The PDK used here is IHP SG13G2 with a modified .lib file: the timing, capacitance and power values were changed, while the .lef, .gds and wire RC files are unchanged. All results below are for the modified .lib, and differ from what the original PDK gives.

<file path="config.mk">
export PLATFORM = ihp-sg13g2
export DESIGN_NAME = pixel_config_scheduler
export DESIGN_NICKNAME = d
export VERILOG_FILES = /design/src/rtl/pixel_config_scheduler.sv
export SDC_FILE = /design/constraint.sdc
export NUM_CORES = 1
export LEC_CHECK = 0
export ABC_AREA = 1
export BUFFER_PORTS_ARGS = -buffer_cell sg13g2_buf_2
export CAP_MARGIN = 20
export CORE_MARGIN = 24
export CORE_UTILIZATION = 40
export CTS_CLUSTER_SIZE = 8
export DETAILED_ROUTE_END_ITERATION = 8
export LIB_FILES = /design/modified/sg13g2_stdcell_typ_1p20V_25C.lib
export SLEW_MARGIN = 15
export SYNTH_ARGS = -nofsm -noshare
export SYNTH_HDL_FRONTEND = slang
export SYNTH_SLANG_ARGS = --single-unit
</file>
<file path="constraint.sdc">
create_clock -name CLK_IN -period 3.3 [get_ports CLK_IN]
set_input_delay 0.33 -clock CLK_IN [delete_from_list [all_inputs] [get_ports CLK_IN]]
set_output_delay 0.33 -clock CLK_IN [all_outputs]
set_load 0.01 [all_outputs]
</file>
<file path="src/rtl/pixel_config_scheduler.sv">
// pixel_config_scheduler
// Runs one pixel-configuration pass. It walks a config-RAM address range,
// pushes each word into the pixel-config FIFO and kicks the serial shifter.
// It then waits for the FIFO to drain and reports DONE.
// Optional feature macro: PIXCFG_BROADCAST_EN. When defined, the BCAST and
// BCAST_DATA ports are added and a pass can write one fixed word N times
// without reading the RAM.
module pixel_config_scheduler #(
  parameter int DATA_WIDTH   = 15,
  parameter int ADDR_WIDTH   = 12,
  parameter int DRAIN_CYCLES = 24,
  parameter int DCNT_WIDTH   = 5
) (
  input  logic                  CLK_IN,
  input  logic                  RESET,
  input  logic                  START,
  input  logic                  ABORT,
  input  logic [ADDR_WIDTH-1:0] FIRST_ADDR,
  input  logic [ADDR_WIDTH:0]   NUM_PIXELS,
  output logic [ADDR_WIDTH-1:0] RAM_ADDR,
  output logic                  RAM_RD_EN,
  input  logic [DATA_WIDTH-1:0] RAM_DATA,
  output logic [DATA_WIDTH-1:0] FIFO_DATA,
  output logic                  FIFO_WR_EN,
  input  logic                  FIFO_FULL,
  input  logic                  FIFO_EMPTY,
`ifdef PIXCFG_BROADCAST_EN
  input  logic                  BCAST,
  input  logic [DATA_WIDTH-1:0] BCAST_DATA,
`endif
  output logic                  SHIFT_START,
  output logic                  BUSY_O,
  output logic                  DONE,
  output logic                  ABORTED,
  output logic [ADDR_WIDTH:0]   PIX_COUNT
);

  // state   | meaning
  // IDLE    | waiting for START; pass parameters latched on START
  // FETCH   | RAM read strobe issued for the current address
  // CAPT    | RAM word captured into the hold register, address advanced
  // WRITE   | hold word written to the FIFO once it is not full
  // DRAIN   | waiting for FIFO empty, then DRAIN_CYCLES quiet cycles
  // FIN     | pass complete; DONE is pulsed as the FSM returns to IDLE
  typedef enum logic [2:0] {
    S_IDLE  = 3'd0,
    S_FETCH = 3'd1,
    S_CAPT  = 3'd2,
    S_WRITE = 3'd3,
    S_DRAIN = 3'd4,
    S_FIN   = 3'd5
  } state_t;

  localparam logic [DCNT_WIDTH-1:0] DCNT_LOAD = DCNT_WIDTH'(DRAIN_CYCLES - 1);
  localparam logic [DCNT_WIDTH-1:0] DCNT_ONE  = DCNT_WIDTH'(1);
  localparam logic [ADDR_WIDTH:0]   CNT_ONE   = (ADDR_WIDTH+1)'(1);
  localparam logic [ADDR_WIDTH-1:0] ADDR_ONE  = ADDR_WIDTH'(1);

  state_t                  state;
  state_t                  state_nxt;
  logic [ADDR_WIDTH-1:0]   addr;
  logic [ADDR_WIDTH:0]     remaining;
  logic [DATA_WIDTH-1:0]   hold;
  logic [DCNT_WIDTH-1:0]   dcnt;
  logic                    bcast_mode;
  logic                    bcast_req;
  logic                    start_pass;
  logic                    abort_pass;
  logic                    write_fire;
  logic                    capt_fire;

`ifdef PIXCFG_BROADCAST_EN
  assign bcast_req = BCAST;
`else
  assign bcast_req = 1'b0;
`endif

  // State register.
  always_ff @(posedge CLK_IN or posedge RESET) begin
    if (RESET) begin
      state <= S_IDLE;
    end else begin
      state <= state_nxt;
    end
  end

  // Next-state decode and the per-cycle events that drive the datapath.
  always_comb begin
    state_nxt  = state;
    start_pass = 1'b0;
    abort_pass = 1'b0;
    write_fire = 1'b0;
    capt_fire  = 1'b0;
    if (state != S_IDLE && ABORT) begin
      abort_pass = 1'b1;
      state_nxt  = S_IDLE;
    end else begin
      case (state)
        S_IDLE: begin
          if (START) begin
            start_pass = 1'b1;
            if (NUM_PIXELS == '0) begin
              state_nxt = S_FIN;
            end else if (bcast_req) begin
              state_nxt = S_WRITE;
            end else begin
              state_nxt = S_FETCH;
            end
          end
        end
        S_FETCH: state_nxt = S_CAPT;
        S_CAPT: begin
          capt_fire = 1'b1;
          state_nxt = S_WRITE;
        end
        S_WRITE: begin
          if (!FIFO_FULL) begin
            write_fire = 1'b1;
            if (remaining == CNT_ONE) begin
              state_nxt = S_DRAIN;
            end else if (bcast_mode) begin
              state_nxt = S_WRITE;
            end else begin
              state_nxt = S_FETCH;
            end
          end
        end
        S_DRAIN: begin
          if (FIFO_EMPTY && dcnt == '0) begin
            state_nxt = S_FIN;
          end
        end
        S_FIN:   state_nxt = S_IDLE;
        default: state_nxt = S_IDLE;
      endcase
    end
  end

  // Datapath and registered outputs. Strobes are decoded from the next state
  // or from this cycle's events, so every output is a flop.
  always_ff @(posedge CLK_IN or posedge RESET) begin
    if (RESET) begin
      addr        <= '0;
      remaining   <= '0;
      hold        <= '0;
      dcnt        <= DCNT_LOAD;
      bcast_mode  <= 1'b0;
      RAM_ADDR    <= '0;
      RAM_RD_EN   <= 1'b0;
      FIFO_DATA   <= '0;
      FIFO_WR_EN  <= 1'b0;
      SHIFT_START <= 1'b0;
      BUSY_O      <= 1'b0;
      DONE        <= 1'b0;
      ABORTED     <= 1'b0;
      PIX_COUNT   <= '0;
    end else begin
      RAM_RD_EN   <= (state_nxt == S_FETCH);
      FIFO_WR_EN  <= write_fire;
      // Kick the shifter after each write. Keep kicking during the drain
      // while words remain, in case it went idle on a transient empty.
      SHIFT_START <= FIFO_WR_EN | ((state == S_DRAIN) & ~FIFO_EMPTY & ~abort_pass);
      BUSY_O      <= (state_nxt != S_IDLE);
      DONE        <= (state == S_FIN) & ~abort_pass;
      ABORTED     <= abort_pass;

      if (state_nxt == S_FETCH) begin
        RAM_ADDR <= (state == S_IDLE) ? FIRST_ADDR : addr;
      end

      if (start_pass) begin
        addr       <= FIRST_ADDR;
        remaining  <= NUM_PIXELS;
        PIX_COUNT  <= '0;
        bcast_mode <= bcast_req;
`ifdef PIXCFG_BROADCAST_EN
        if (BCAST) begin
          hold <= BCAST_DATA;
        end
`endif
      end

      if (capt_fire) begin
        hold <= RAM_DATA;
        addr <= addr + ADDR_ONE;
      end

      if (write_fire) begin
        FIFO_DATA <= hold;
        PIX_COUNT <= PIX_COUNT + CNT_ONE;
        remaining <= remaining - CNT_ONE;
      end

      // Drain timer: a down-counter that reloads whenever the FIFO is not
      // empty, so FIN needs DRAIN_CYCLES consecutive empty cycles.
      if (state != S_DRAIN || !FIFO_EMPTY) begin
        dcnt <= DCNT_LOAD;
      end else if (dcnt != '0) begin
        dcnt <= dcnt - DCNT_ONE;
      end
    end
  end

endmodule

</file>
<file path="ihp-sg13g2_excerpts/config.mk">
# Some lines of ihp-sg13g2/config.mk
# A value set with ?= is a default, which the design's own settings replace.
export DONT_USE_CELLS += \
sg13g2_lgcp_1 \
sg13g2_sighold \
sg13g2_slgcp_1 \
sg13g2_dfrbp_2
export CORE_MARGIN ?= 17.5
export PLACE_DENSITY ?= 0.65
export MIN_ROUTING_LAYER    ?= Metal2
export MAX_ROUTING_LAYER    ?= Metal5
</file>
<file path="ihp-sg13g2_excerpts/tech.lef">
# Some lines of ihp-sg13g2/lef/sg13g2_tech.lef
LAYER Metal2
  TYPE ROUTING ;
  DIRECTION VERTICAL ;
  PITCH 0.48 ;
  WIDTH 0.20 ;
END Metal2
LAYER Metal3
  TYPE ROUTING ;
  DIRECTION HORIZONTAL ;
  PITCH 0.42 ;
  WIDTH 0.20 ;
END Metal3
LAYER Metal4
  TYPE ROUTING ;
  DIRECTION VERTICAL ;
  PITCH 0.48 ;
  WIDTH 0.20 ;
END Metal4
LAYER Metal5
  TYPE ROUTING ;
  DIRECTION HORIZONTAL ;
  PITCH 0.42 ;
  WIDTH 0.20 ;
END Metal5
# Some lines of ihp-sg13g2/lef/sg13g2_stdcell.lef
SITE CoreSite
  CLASS CORE ;
  SIZE 0.48 BY 3.78 ;
END CoreSite
</file>
<file path="ihp-sg13g2_excerpts/setRC.tcl">
# Some lines of ihp-sg13g2/setRC.tcl
# kohm/um and pF/um, for estimates until the routed wires are extracted.
set_layer_rc -layer Metal2 -resistance 2.53519E-03 -capacitance 1.69121E-04
set_layer_rc -layer Metal3 -resistance 1.54329E-03 -capacitance 1.82832E-04
set_layer_rc -layer Metal4 -resistance 6.31424E-04 -capacitance 1.66454E-04
set_layer_rc -layer Metal5 -resistance 6.84051E-04 -capacitance 8.57431E-05
set_wire_rc -signal -resistance 2.07259E-03 -capacitance 1.73072E-04
set_wire_rc -clock -resistance 2.48603E-03 -capacitance 1.44812E-04
</file>
<file path="ihp-sg13g2_excerpts/modified/cells.lib">
/* Modified .lib (not the original IHP SG13G2 values) */
/* An excerpt, not the whole library; the values are the modified ones that the flow read. It holds,
   for a selection of cell families, the type with the most total area after synthesis of run 1.
   Some cells of the worst setup path after synthesis of run 1 are included. Delay tables are given
   for some arcs of that path, cut to the rows and columns near its slews and loads. Further tables
   are examples, with their first few index points only. Everything else is left out. */
/* /design/modified/sg13g2_stdcell_typ_1p20V_25C.lib (modified) */
library (sg13g2_stdcell_typ_1p20V_25C) {
  delay_model : table_lookup;
  capacitive_load_unit (1,pf);
  leakage_power_unit : "1pW";
  time_unit : "1ns";
  voltage_unit : "1V";
  nom_voltage : 1.2;
  power_lut_template (POWER_7x7ds1) {
    variable_1 : input_transition_time;
    variable_2 : total_output_net_capacitance;
  }
  lu_table_template (TIMING_DELAY_7x7ds1) {
    variable_1 : input_net_transition;
    variable_2 : total_output_net_capacitance;
  }
  power_lut_template (passive_POWER_7x1ds1) {
    variable_1 : input_transition_time;
  }
  cell (sg13g2_a22oi_1) {
    area : 10.8486;
    cell_leakage_power : 136.088;
    pin (Y) {
      direction : "output";
      function : "!((A1*A2)+(B1*B2))";
      max_capacitance : 0.3;
      timing () {
        related_pin : "A1";
        timing_sense : negative_unate;
        timing_type : combinational;
        cell_rise (TIMING_DELAY_7x7ds1) {
          index_1 ("0.0186, 0.0966, 0.174");
          index_2 ("0.001, 0.0234");
          values ( \
            "0.0627273, 0.215238", \
            "0.0951525, 0.253873", \
            "0.114435, 0.286032" \
          );
        }
      }
    }
    pin (A1) {
      direction : "input";
      capacitance : 0.00322775;
    }
    pin (A2) {
      direction : "input";
      capacitance : 0.00321952;
    }
    pin (B1) {
      direction : "input";
      capacitance : 0.00315938;
    }
    pin (B2) {
      direction : "input";
      capacitance : 0.00313601;
    }
  }
  cell (sg13g2_and3_1) {
    area : 12.7008;
    cell_leakage_power : 156.928;
    pin (X) {
      direction : "output";
      function : "(A*B*C)";
      max_capacitance : 0.3;
      timing () {
        related_pin : "A";
        timing_sense : positive_unate;
        timing_type : combinational;
        cell_rise (TIMING_DELAY_7x7ds1) {
          index_1 ("0.0186, 0.0966, 0.174");
          index_2 ("0.001, 0.0234");
          values ( \
            "0.0836074, 0.153922", \
            "0.113181, 0.183971", \
            "0.13471, 0.206927" \
          );
        }
      }
    }
    pin (A) {
      direction : "input";
      capacitance : 0.00263715;
    }
    pin (B) {
      direction : "input";
      capacitance : 0.00261499;
    }
    pin (C) {
      direction : "input";
      capacitance : 0.00262338;
    }
  }
  cell (sg13g2_buf_2) {
    area : 9.072;
    cell_leakage_power : 176.099;
    pin (X) {
      direction : "output";
      function : "A";
      max_capacitance : 0.6;
      timing () {
        related_pin : "A";
        timing_sense : positive_unate;
        timing_type : combinational;
        cell_rise (TIMING_DELAY_7x7ds1) {
          index_1 ("0.0186, 0.0966");
          index_2 ("0.001, 0.0468, 0.078");
          values ( \
            "0.0482187, 0.108534, 0.146172", \
            "0.0804172, 0.141662, 0.179258" \
          );
        }
      }
    }
    pin (A) {
      direction : "input";
      capacitance : 0.00217399;
    }
  }
  cell (sg13g2_dfrbpq_1) {
    area : 48.9888;
    cell_leakage_power : 760.669;
    pin (Q) {
      direction : "output";
      function : "IQ";
      max_capacitance : 0.3;
      timing () {
        related_pin : "CLK";
        timing_sense : non_unate;
        timing_type : rising_edge;
        cell_rise (TIMING_DELAY_7x7ds1) {
          index_1 ("0.0186, 0.0966");
          index_2 ("0.001, 0.0234");
          values ( \
            "0.184448, 0.261436", \
            "0.228782, 0.306448" \
          );
        }
      }
    }
    pin (CLK) {
      direction : "input";
      capacitance : 0.00324053;
      internal_power () {
        rise_power (passive_POWER_7x1ds1) {
          index_1 ("0.0186, 0.0966");
          values ( \
            "0.0169016, 0.0163106" \
          );
        }
      }
    }
    pin (D) {
      direction : "input";
      capacitance : 0.00166096;
    }
    pin (RESET_B) {
      direction : "input";
      capacitance : 0.00595139;
    }
    ff (IQ,IQN) {
      clear : "RESET_B'";
      clocked_on : "CLK";
      next_state : "D";
    }
  }
  cell (sg13g2_inv_1) {
    area : 5.4432;
    cell_leakage_power : 80.6441;
    pin (Y) {
      direction : "output";
      function : "!(A)";
      max_capacitance : 0.3;
      timing () {
        related_pin : "A";
        timing_sense : negative_unate;
        timing_type : combinational;
        cell_rise (TIMING_DELAY_7x7ds1) {
          index_1 ("0.0186, 0.0966, 0.174");
          index_2 ("0.001, 0.0234, 0.039");
          values ( \
            "0.0162461, 0.0670686, 0.101228", \
            "0.0314684, 0.100629, 0.13615", \
            "0.0390728, 0.127214, 0.166877" \
          );
        }
      }
    }
    pin (A) {
      direction : "input";
      capacitance : 0.00298215;
    }
  }
  cell (sg13g2_mux2_1) {
    area : 18.144;
    cell_leakage_power : 327.631;
    pin (X) {
      direction : "output";
      function : "(!S*A0)+(S*A1)";
      max_capacitance : 0.3;
      timing () {
        related_pin : "A0";
        timing_sense : positive_unate;
        timing_type : combinational;
        cell_rise (TIMING_DELAY_7x7ds1) {
          index_1 ("0.0186, 0.0966, 0.174");
          index_2 ("0.001, 0.0234");
          values ( \
            "0.0832059, 0.157582", \
            "0.120608, 0.195335", \
            "0.14606, 0.221728" \
          );
        }
      }
    }
    pin (A0) {
      direction : "input";
      capacitance : 0.00239127;
    }
    pin (A1) {
      direction : "input";
      capacitance : 0.00248076;
    }
    pin (S) {
      direction : "input";
      capacitance : 0.00434327;
    }
  }
  cell (sg13g2_nand2_1) {
    area : 7.2576;
    cell_leakage_power : 131.618;
    pin (Y) {
      direction : "output";
      function : "!(A*B)";
      max_capacitance : 0.3;
      internal_power () {
        related_pin : "B";
        rise_power (POWER_7x7ds1) {
          index_1 ("0.0186, 0.0966, 0.174");
          index_2 ("0.001, 0.0234, 0.039");
          values ( \
            "0.00304986, 0.00328054, 0.00324195", \
            "0.00281134, 0.0030677, 0.00307582", \
            "0.00299324, 0.00297128, 0.0030293" \
          );
        }
      }
    }
    pin (A) {
      direction : "input";
      capacitance : 0.00236646;
    }
    pin (B) {
      direction : "input";
      capacitance : 0.00244206;
    }
  }
  cell (sg13g2_nand2b_1) {
    area : 9.072;
    pin (Y) {
      direction : "output";
      function : "!(!A_N*B)";
      max_capacitance : 0.3;
      timing () {
        related_pin : "A_N";
        timing_sense : positive_unate;
        timing_type : combinational;
        cell_rise (TIMING_DELAY_7x7ds1) {
          index_1 ("0.0186, 0.0966");
          index_2 ("0.001, 0.0234, 0.039");
          values ( \
            "0.0505272, 0.114036, 0.156251", \
            "0.0828779, 0.14694, 0.189337" \
          );
        }
      }
    }
    pin (A_N) {
      direction : "input";
      capacitance : 0.00183859;
    }
    pin (B) {
      direction : "input";
      capacitance : 0.0024808;
    }
  }
  cell (sg13g2_nor2_1) {
    area : 7.2576;
    cell_leakage_power : 127.702;
    pin (Y) {
      direction : "output";
      function : "!(A+B)";
      max_capacitance : 0.3;
      timing () {
        related_pin : "B";
        timing_sense : negative_unate;
        timing_type : combinational;
        cell_rise (TIMING_DELAY_7x7ds1) {
          index_1 ("0.0186, 0.0966");
          index_2 ("0.001, 0.0234, 0.039");
          values ( \
            "0.025165, 0.119198, 0.183164", \
            "0.041406, 0.144263, 0.208301" \
          );
        }
      }
    }
    pin (A) {
      direction : "input";
      capacitance : 0.00294946;
    }
    pin (B) {
      direction : "input";
      capacitance : 0.00283149;
    }
  }
  cell (sg13g2_nor3_1) {
    area : 9.072;
    pin (Y) {
      direction : "output";
      function : "!(A+B+C)";
      max_capacitance : 0.3;
      timing () {
        related_pin : "C";
        timing_sense : negative_unate;
        timing_type : combinational;
        cell_fall (TIMING_DELAY_7x7ds1) {
          index_1 ("0.0186, 0.0966, 0.174");
          index_2 ("0.001, 0.0234, 0.039");
          values ( \
            "0.0169435, 0.052048, 0.0756235", \
            "0.0336706, 0.0848045, 0.110531", \
            "0.0424653, 0.109189, 0.139404" \
          );
        }
      }
    }
    pin (A) {
      direction : "input";
      capacitance : 0.00292065;
    }
    pin (B) {
      direction : "input";
      capacitance : 0.00293159;
    }
    pin (C) {
      direction : "input";
      capacitance : 0.0028118;
    }
  }
  cell (sg13g2_o21ai_1) {
    area : 9.072;
    cell_leakage_power : 116.509;
    pin (Y) {
      direction : "output";
      function : "!((A1+A2)*B1)";
      max_capacitance : 0.3;
      timing () {
        related_pin : "A2";
        timing_sense : negative_unate;
        timing_type : combinational;
        cell_rise (TIMING_DELAY_7x7ds1) {
          index_1 ("0.0186, 0.0966");
          index_2 ("0.001, 0.0234, 0.039");
          values ( \
            "0.039769, 0.147128, 0.22014", \
            "0.0597702, 0.171355, 0.244607" \
          );
        }
      }
      internal_power () {
        related_pin : "B1";
        rise_power (POWER_7x7ds1) {
          index_1 ("0.0186, 0.0966, 0.174");
          index_2 ("0.001, 0.0234");
          values ( \
            "0.00176066, 0.00229458", \
            "0.00160122, 0.0020492", \
            "0.00175537, 0.00189881" \
          );
        }
      }
    }
    pin (A1) {
      direction : "input";
      capacitance : 0.0032704;
    }
    pin (A2) {
      direction : "input";
      capacitance : 0.00324038;
    }
    pin (B1) {
      direction : "input";
      capacitance : 0.00311334;
    }
  }
  cell (sg13g2_xnor2_1) {
    area : 14.5152;
    cell_leakage_power : 373.953;
    pin (Y) {
      direction : "output";
      function : "!(A^B)";
      max_capacitance : 0.3;
      timing () {
        related_pin : "A";
        timing_sense : non_unate;
        timing_type : combinational;
        cell_rise (TIMING_DELAY_7x7ds1) {
          index_1 ("0.0186, 0.0966, 0.174");
          index_2 ("0.001, 0.0234, 0.039");
          values ( \
            "0.0609236, 0.208785, 0.309509", \
            "0.0917703, 0.244813, 0.345944", \
            "0.110933, 0.275931, 0.377936" \
          );
        }
      }
    }
    pin (A) {
      direction : "input";
      capacitance : 0.00668993;
    }
    pin (B) {
      direction : "input";
      capacitance : 0.00605509;
    }
  }
}
</file>
(results with the modified .lib)
Word-level counts from Yosys, hierarchy flattened
Index checks and enable logic that the tools add are counted.

Equal/unequal tests: 8. $add $sub $neg: 4. Multiplexer cells: 25. Reductions and logical operators: 13. Bitwise gates (word level): 6.

Operators with widths (number): $mux W13 (4); $mux W12 (3); $mux W3 (6); $pmux W3 S5 (1); $add A13 B1 Y13 const B (1); $eq A13 B1 Y1 const B (1); $logic_not A13 Y1 (1); $sub A13 B1 Y13 const B (1); $add A12 B1 Y12 const B (1); $mux W5 (2); $mux W1 (9); $eq A3 B1 Y1 const B (2); $eq A3 B2 Y1 const B (2); $eq A3 B3 Y1 const B (2); $reduce_bool A2 Y1 (3); $reduce_bool A3 Y1 (2); $logic_not A5 Y1 (1); $reduce_bool A5 Y1 (1); $sub A5 B1 Y5 const B (1); $and A1 B1 Y1 (3); $logic_not A3 Y1 (1); $ne A3 B3 Y1 const B (1); $logic_and A1 B1 Y1 (2); $not A1 Y1 (2); other kinds (3) (3).

Register bits: 94. Bits of input ports: 46. Output and inout bits: 46. Word-level logic and storage cells: 70.

Longest topological paths before layout
Gate-level depths: netlist of run 1.

Depth in word-level cells: 6. Depth in mapped cells: 14. Gate-level depth less buffers: 12.

Least setup slack after synthesis of run 1
No wires, ideal clock.

Path type: input to register. From: input port FIFO_FULL. To: register BUSY_O. Setup time: 0.138 ns. Setup slack: 2.276 ns. Cell stages on the path: 9. Arrival: 0.886 ns. Required time: 3.162 ns. Buffers on the path: 2. Path through: nor3_1 -> nor2b_1 -> nand3_1 -> nor2_1 -> nor3_1 -> o21ai_1 -> buf_2 -> buf_2 -> nand2b_1.

Longest elaborated chain between the ends: 4.

Ends and longest elaborated chain: start, declared (RTL line 25) `input logic FIFO_FULL,`; $mux W3 (RTL line 117) `if (!FIFO_FULL) begin`; $pmux W3 S5 (RTL line 98) `case (state)`; $mux W3 (RTL line 94) `if (state != S_IDLE && ABORT) begin`; $reduce_bool A3 Y1 (RTL line 163) `BUSY_O <= (state_nxt != S_IDLE);`; end signal, assigned (RTL line 163); end, declared (RTL line 32) `output logic BUSY_O,`.

Every way passes these cells. A chain may end at the register's enable or synchronous reset.

Worst setup path after layout of run 1
From: register state[1]. To: register hold[3].

Longest elaborated chain between the ends: 3. Elaborated cells between the ends (all ways): 5. Classes of those cells: eq/ne (1); mux (2); reduce/logical (2).

Ends and longest elaborated chain: start, declared (RTL line 59) `state_t state;`; start signal, assigned (RTL line 83) `state <= state_nxt;`; $eq A3 B2 Y1 or $reduce_bool A3 Y1 (tied branches) (RTL line 98, 94); $mux W1 or $logic_and A1 B1 Y1 (tied branches) (RTL line 98, 94); $mux W1 * (RTL line 94); end signal, assigned (RTL line 145) `hold <= '0;`; end signal, assigned (RTL line 184) `hold <= RAM_DATA;`; end, declared (RTL line 63) `logic [DATA_WIDTH-1:0] hold;`.

Every way passes the cells marked *; elsewhere a longest branch is shown, timed or not.

The excerpt's cells in the synthesized netlist of run 1
Cells by type: dfrbpq_1 (number 94, area of all instances 4604.9 µm²); o21ai_1 (number 77, area of all instances 698.5 µm²); nand2_1 (number 75, area of all instances 544.3 µm²); nor2_1 (number 58, area of all instances 420.9 µm²); inv_1 (number 71, area of all instances 386.5 µm²); nor3_1 (number 30, area of all instances 272.2 µm²); a22oi_1 (number 15, area of all instances 162.7 µm²); buf_2 (number 11, area of all instances 99.8 µm²); mux2_1 (number 4, area of all instances 72.6 µm²); xnor2_1 (number 5, area of all instances 72.6 µm²); nand2b_1 (number 5, area of all instances 45.4 µm²); and3_1 (number 2, area of all instances 25.4 µm²); other types (18) (number 86, area of all instances 976.1 µm²); all cells (number 533, area of all instances 8382.0 µm²).

Cell delays on the worst setup path before layout of run 1
No wires, ideal clock.

Path type: input to register. Arrival at the input port: 0.3300 ns.

Arc by arc: nor3_1 (arc A to Y, edge in and out fall to rise, input slew 0.0000 ns, load 0.0022 pF, cell delay 0.0579 ns); nor2b_1 (arc B_N to Y, edge in and out rise to rise, input slew 0.0505 ns, load 0.0024 pF, cell delay 0.0666 ns); nand3_1 (arc A to Y, edge in and out rise to fall, input slew 0.0377 ns, load 0.0049 pF, cell delay 0.0723 ns); nor2_1 (arc B to Y, edge in and out fall to rise, input slew 0.0687 ns, load 0.0029 pF, cell delay 0.0440 ns); nor3_1 (arc C to Y, edge in and out rise to fall, input slew 0.0372 ns, load 0.0058 pF, cell delay 0.0293 ns); o21ai_1 (arc A2 to Y, edge in and out fall to rise, input slew 0.0250 ns, load 0.0022 pF, cell delay 0.0472 ns); buf_2 (arc A to X, edge in and out rise to rise, input slew 0.0407 ns, load 0.0164 pF, cell delay 0.0778 ns); buf_2 (arc A to X, edge in and out rise to rise, input slew 0.0393 ns, load 0.0278 pF, cell delay 0.0923 ns); nand2b_1 (arc A_N to Y, edge in and out rise to rise, input slew 0.0582 ns, load 0.0016 pF, cell delay 0.0688 ns).

Arrival: 0.8862 ns. Required time: 3.1623 ns. Setup slack: 2.2761 ns.

(results with the modified .lib)
==> results of run 1 <==
==> logic make-up after synthesis <==
| family | count (synthesis) |
|---|---|
| AO/OA/AOI/OAI | 108 |
| buffers and inverters | 100 |
| flip-flops | 94 |
| AND/OR/NAND/NOR | 221 |
| XOR/XNOR | 6 |
| multiplexers | 4 |
==> flip-flops by register name, summed over array words and instances, names as in the netlist, 3 cells and up <==
signal	count
state	3
RAM_ADDR	12
hold	15
FIFO_DATA	15
remaining	13
PIX_COUNT	13
addr	12
dcnt	5
==> cell type report <==
| cell class | instances | area (sq um) | area share |
|---|---|---|---|
| multi-input cells | 339 | 3060 | 0.307 |
| repair buffers | 133 | 1130 | 0.113 |
| inverters | 73 | 401 | 0.0402 |
| clock buffers | 19 | 778 | 0.0780 |
| flip-flops and latches | 94 | 4600 | 0.462 |
==> worst max-delay path by stage <==
stage                         from      end  slack (ns)
after global placement       ABORT  hold[3]        1.78
after global routing      state[1]  hold[3]        1.64
after CTS                 state[1]  hold[3]        1.80
final                     state[1]  hold[3]        1.81
after detailed placement     ABORT  hold[3]        1.75
after floorplan              RESET  ABORTED        1.18
==> cell usage after synthesis <==
cell / number / area [sq um]
sg13g2_a21o_1: 3 / 38.1
sg13g2_a21oi_1: 11 / 99.8
sg13g2_a21oi_2: 1 / 14.5
sg13g2_a221oi_1: 1 / 14.5
sg13g2_a22oi_1: 15 / 163
sg13g2_and3_1: 2 / 25.4
sg13g2_buf_1: 7 / 50.8
sg13g2_buf_2: 11 / 99.8
sg13g2_buf_4: 5 / 72.6
sg13g2_buf_8: 4 / 94.3
sg13g2_dfrbpq_1: 94 / 4600
sg13g2_inv_1: 71 / 386
sg13g2_inv_2: 2 / 14.5
sg13g2_mux2_1: 4 / 72.6
sg13g2_nand2_1: 75 / 544
sg13g2_nand2_2: 5 / 54.4
sg13g2_nand2b_1: 5 / 45.4
sg13g2_nand3_1: 13 / 118
sg13g2_nand3b_1: 2 / 25.4
sg13g2_nand4_1: 1 / 10.9
sg13g2_nor2_1: 58 / 421
sg13g2_nor2_2: 9 / 98.0
sg13g2_nor2b_1: 9 / 81.6
sg13g2_nor3_1: 30 / 272
sg13g2_nor3_2: 4 / 65.3
sg13g2_nor4_1: 6 / 65.3
sg13g2_nor4_2: 2 / 43.5
sg13g2_o21ai_1: 77 / 699
sg13g2_xnor2_1: 5 / 72.6
sg13g2_xor2_1: 1 / 14.5
==> routing by layer <==
metal   up-vias  part of all wire  track usage
Metal5        -            0.0035            0
Metal4        4             0.016            0
Metal3       57              0.46        0.104
Metal2     1748              0.52        0.149
Metal1     2061                 -            -
==> critical path, cell delays in order, from the launching register on <==
cell             delay (ns)
sg13g2_dfrbpq_1        0.23
sg13g2_inv_1           0.06
sg13g2_nor3_1          0.08
sg13g2_nand2_1         0.20
sg13g2_inv_1           0.18
sg13g2_buf_1           0.20
sg13g2_buf_1           0.15
sg13g2_buf_1           0.13
sg13g2_nand2_1         0.08
sg13g2_o21ai_1         0.03
==> stage by stage <==
step	area [sq um]	total power, mW	hold slack, ns
finish	9970	5.73	0.226
global placement	9200	4.40	0.293
floorplan	8380	4.12	0.287
detailed placement	9200	4.42	0.295
global route	9970	5.96	0.201
CTS	9970	5.77	0.208
==> power breakdown <==
| part | internal [mW] | switching [mW] |
|---|---|---|
| Combinational | 0.462 | 0.530 |
| Clock | 0.994 | 0.339 |
| Sequential | 3.25 | 0.150 |
==> reports/summary.md, run 1 <==
- clock period minus worst slack: 1.49 ns
- setup TNS: 0 ns
- worst r2r src: state[1]
- total congestion overflow: 0
- failing checks: fanout limit
- sort of element at the end of the critical path: register
- endpoint of the worst hold-timing path: DONE
- type of the most critical hold path: input pin to register
- smallest setup slack after layout: 1.81 ns
- width of the die: 193 um
- element type at the critical path start: register
- synthesized area per cell: 15.7 sq um
- warning count from the yosys run: 1
- total power density per cell area: 574 nW/um^2
- via count: 3,870
- number of setup buffers added after CTS: 0
- final number of setup-violating endpoints: 0
- outcome: finished with violations
- cell count after synthesis: 533
- top achievable clock speed: 0.671 GHz
- most frequent cells in the layout: 94 x sg13g2_dfrbpq_1, 91 x sg13g2_buf_2, 77 x sg13g2_o21ai_1
- Clock Pin Slew Worst Setup and Hold Paths: 0.02 ns
- Inserted Clock Buffers: 17
- TritonCTS clock tree: done
- synthesized-area fraction occupied by ao, oa, aoi and oai cells: 0.123
- number of nets at the end of the flow: 704
- number of fill cells in the layout: 1,176
- Routed Wire Length: 16,700 um
- DRT Pass-1 Iters: 4
- mux share of post-synthesis cell area: 0.00866
- post-synthesis xor/xnor area fraction: 0.0104
- Metal4 routed WL: 262 um
- CORE AREA: 20,200 sq um
- maximum ir drop on the vdd rail: 8740 uV
- detailed placement HPWL: 13,300 um
- worst hold path cell count: 2
- RSZ-0062 raised after global routing: false
- Fin Clk Skew: 0.00604 ns
- final weighted congestion of routability-driven global placement: 0.506
- Reg-to-Reg End: hold[3]
- Unique masters post-synth: 30
- # clock sinks: 94
- Seq cells post-synth: 94
- critical path start-end classification: register to register
- total of hold buffers inserted after clock tree synthesis: 0
- Clock Tree Buf Depth: 2
- Rows: 37
- area enclosed by the die boundary: 37,200 sq um
- antenna violations before repair: 0
- total placed cells including tap cells: 639
- first-pass GRT wire length: 26,200 um
- maximum fanout along the worst path: 8
- pins over their fanout limit: 1
- final hold viol count: 0
- number of cells traversed by the worst register-to-register path: 9
- data arrival time of the worst path: 1.57 ns
- All-Layer GR Usage: 0.0622
- final std cells w/o fill: 658
- post-route core utilization: 0.494
- count of pins on the block boundary: 92
- remaining number of nets flagged by the antenna check after routing: 0
- Metal2 wire length: 8630 um
- number of global-route vias before repair: 4,022
- startpoint of the worst hold path: ABORT
- worst-case register-to-register setup slack: 1.81 ns
- portion of the clock cycle consumed by the worst path in the final layout: 0.452
- routed len/inst: 25.4 um
- Initial Util: 0.415
- fin. max-slew vios: 0
- H-tree lvl count: 4
- number of DRC markers in iteration 0: 174
- relative slew slack: 0.891
- area growth from synthesis to final layout: 19.0%
- area share of and/or/nand/nor cells after synthesis: 0.223
- most frequent standard cell in the layout excluding fill and tap cells: sg13g2_dfrbpq_1
- area of the mapped netlist: 8380 sq um
- number of tap cells inserted: 0
- largest net degree at the start of global routing: 17
- max-cap check violation count: 0
- clock root buffer: sg13g2_buf_8
- DRC violations left: 0
- height of the chip: 193 um
- leakage component of the power: 942 nW
- total length of routed Metal3 wires: 7780 um
- Crit path required time: 3.38 ns
- proportion of layout cells with a drive suffix above 1: 0.202
- clock latency of the later-clocked register in the worst-skew pair: 0.23 ns
- Synthesized Nets: 579
- Slew @ Worst Pin: 0.274 ns
- share of the yosys chip area belonging to registers: 0.549
- dominant combinational cell family by area after synthesis: simple AND/OR/NAND/NOR gates
- PortBufs: 91
- cts repair resizes: 0
- pre-CTS setup slack: 1.75 ns
- count of inserted antenna diode cells: 0
- post-detailed-route via-to-cell ratio: 5.88
Note: power is estimated with default switching activity, not from simulation.
==> inputs of run 2 (changes only) <==
Clock period 3.3 ns to 1.5 ns, I/O delays scaled along.
(results with the modified .lib)
==> run 2 against run 1 <==
The flow still finishes with violations (fanout limit). Sequential power rose by 120%. Largest power group unchanged. Via count down 0.57%. Hold slack got worse by 0.17 ns. Global-route usage fell by 0.053 points. Non-clock buffer count up 9. Clock skew increased by 0.0033 ns. Critical path type unchanged.
==> reports/summary.md, run 2 (synthesis results as in run 1) <==
- antenna violations before repair: 0, unchanged
- critical path start-end classification: register to register
- total power density per cell area: 1260 nW/um^2, +120%
- DRT Pass-1 Iters: 4, unchanged
- All-Layer GR Usage: 0.0617, -0.000530
- post-detailed-route via-to-cell ratio: 5.77, -1.9%
- fin. max-slew vios: 0, unchanged
- height of the chip: 193 um, unchanged
- total of hold buffers inserted after clock tree synthesis: 0, unchanged
- number of tap cells inserted: 0, unchanged
- Crit path buffers/inverters: 4, -1
- remaining number of nets flagged by the antenna check after routing: 0, unchanged
- type of the most critical hold path: input pin to register
- final hold viol count: 0, unchanged
- number of setup buffers added after CTS: 0, unchanged
- leakage component of the power: 936 nW, -0.67%
- count of inserted antenna diode cells: 0, unchanged
- # clock sinks: 94, unchanged
- portion of the clock cycle consumed by the worst path in the final layout: 0.846, +0.394
- cell-by-cell trace of the critical path: inv_1, nor3_1, nand2_1, nor2_2, buf_1, buf_1, buf_1, a21oi_1, nor3_1
- failing checks: fanout limit
- largest registers: FIFO_DATA: 15 flops, hold: 15 flops
- TritonCTS clock tree: done
- routed len/inst: 25.1 um, -1.4%
- area taken by multi-input logic gates: 3060 sq um, unchanged
- via count: 3,848, -0.57%
- outcome: finished with violations
- area growth from synthesis to final layout: 19.8%
- delay of the slowest cell on the worst path: 0.24 ns, about the same
- maximum fanout along the worst path: 8, unchanged
- cell with the most instances on the worst path: sg13g2_buf_1
- Clock Pin Slew Worst Setup and Hold Paths: 0.02 ns, about the same
- total congestion overflow: 0, unchanged
- PortBufs: 91, unchanged
- Crit path required time: 1.58 ns, -1.80 ns
- top achievable clock speed: 0.788 GHz, +17%
- area enclosed by the die boundary: 37,200 sq um, unchanged
- Worst path top cell family by delay: buffers and inverters
- Routed Wire Length: 16,700 um, about the same
- cts repair resizes: 0, unchanged
- post-route design area: 10,000 sq um, +0.73%
- relative slew slack: 0.905, +0.0141
- standard cell with the maximum stage delay on the critical path: sg13g2_dfrbpq_1
- Rows: 37, unchanged
- most frequent cells in the layout: 94 x sg13g2_dfrbpq_1, 94 x sg13g2_buf_2, 77 x sg13g2_o21ai_1
- data arrival time of the worst path: 1.35 ns, -0.22 ns
- number of DRC markers in iteration 0: 213, +22%
- pins over their fanout limit: 1, unchanged
- maximum ir drop on the vdd rail: 22,700 uV, +160%
- H-tree lvl count: 4, unchanged
- Inserted Clock Buffers: 17, unchanged
- sort of element at the end of the critical path: register
- number of global-route vias before repair: 3,942, -2.0%
- largest net degree at the start of global routing: 17, unchanged
- overall power of the completed layout: 12.6 mW, +120%
- clock root buffer: sg13g2_buf_8
- Slew @ Worst Pin: 0.239 ns, -0.0354 ns
- detailed placement HPWL: 13,600 um, +1.8%
- width of the die: 193 um, unchanged
- first-pass GRT wire length: 26,000 um, -0.85%
- Clock Tree Buf Depth: 2, unchanged
- clock latency of the later-clocked register in the worst-skew pair: 0.23 ns, about the same
- element type at the critical path start: register
- setup TNS: 0 ns, unchanged
- Initial Util: 0.415, unchanged
- DRC violations left: 0, unchanged
- standard cell area after detailed placement: 9270 sq um, +0.79%
- max-cap check violation count: 0, unchanged
- final number of setup-violating endpoints: 0, unchanged
- proportion of layout cells with a drive suffix above 1: 0.205, +0.00327
- CORE AREA: 20,200 sq um, unchanged
- clock period minus worst slack: 1.27 ns, -0.221 ns
- number of fill cells in the layout: 1,165, -0.94%
- register area: 4600 sq um, unchanged
- number of nets at the end of the flow: 713, +1.3%
- final weighted congestion of routability-driven global placement: 0.505, -0.30%
- Fin Clk Skew: 0.00933 ns, +0.00330 ns
- RSZ-0062 raised after global routing: false
- count of pins on the block boundary: 92, unchanged
## run 2: changes by cell type in the layout (fill, tap and decap cells not counted), sizes merged
cell  delta
buf      +9
## run 2: report_power, final
group / switching (mW) / total [mW] / internal [mW]
Combinational: 1.15 / 2.20 / 1.05
Sequential: 0.333 / 7.49 / 7.16
Clock: 0.745 / 2.93 / 2.19
## run 2: worst paths after layout
| path | startpoint | endpoint | slack (ns) | cells after the start |
|---|---|---|---|---|
| max | state[0] | PIX_COUNT[10] | 0.23 | 9 |
| min reg2reg | RAM_ADDR[3] | RAM_ADDR[3] | 0.31 | 2 |
| max reg2reg | state[0] | PIX_COUNT[10] | 0.23 | 9 |
| min in group asynchronous | RESET | remaining[3] | 0.18 | 2 |
| max in group asynchronous | RESET | addr[9] | 0.82 | 4 |
| min | ABORT | DONE | 0.06 | 2 |
## run 2: final cells by class
cell class | instances | area share
Clock buffer | 19 | 0.0775
Inverter | 73 | 0.0401
Multi-Input combinational cell | 339 | 0.304
Sequential cell | 94 | 0.458
Timing Repair Buffer | 142 | 0.120
## run 2: routing by layer
metal | vias up | GRT usage | wire length (um)
Metal1 | 2088 | - | -
Metal2 | 1700 | 0.154 | 8880
Metal3 | 60 | 0.0987 | 7480
Metal4 | 0 | 0 | 361
Metal5 | - | 0 | 0
## run 2: metrics by stage
| step | hold WS (ns) | instances | worst slack, ns | util |
|---|---|---|---|---|
| 2_1_floorplan | 0.210 | 533 | 0.325 | - |
| 3_3_place_gp | 0.284 | 648 | 0.255 | 0.459 |
| 3_5_place_dp | 0.282 | 648 | 0.225 | 0.459 |
| 4_1_cts | 0.0439 | 667 | 0.229 | 0.497 |
| 5_1_grt | 0.0468 | 667 | 0.108 | 0.497 |
| 6_report | 0.0574 | 667 | 0.231 | 0.497 |
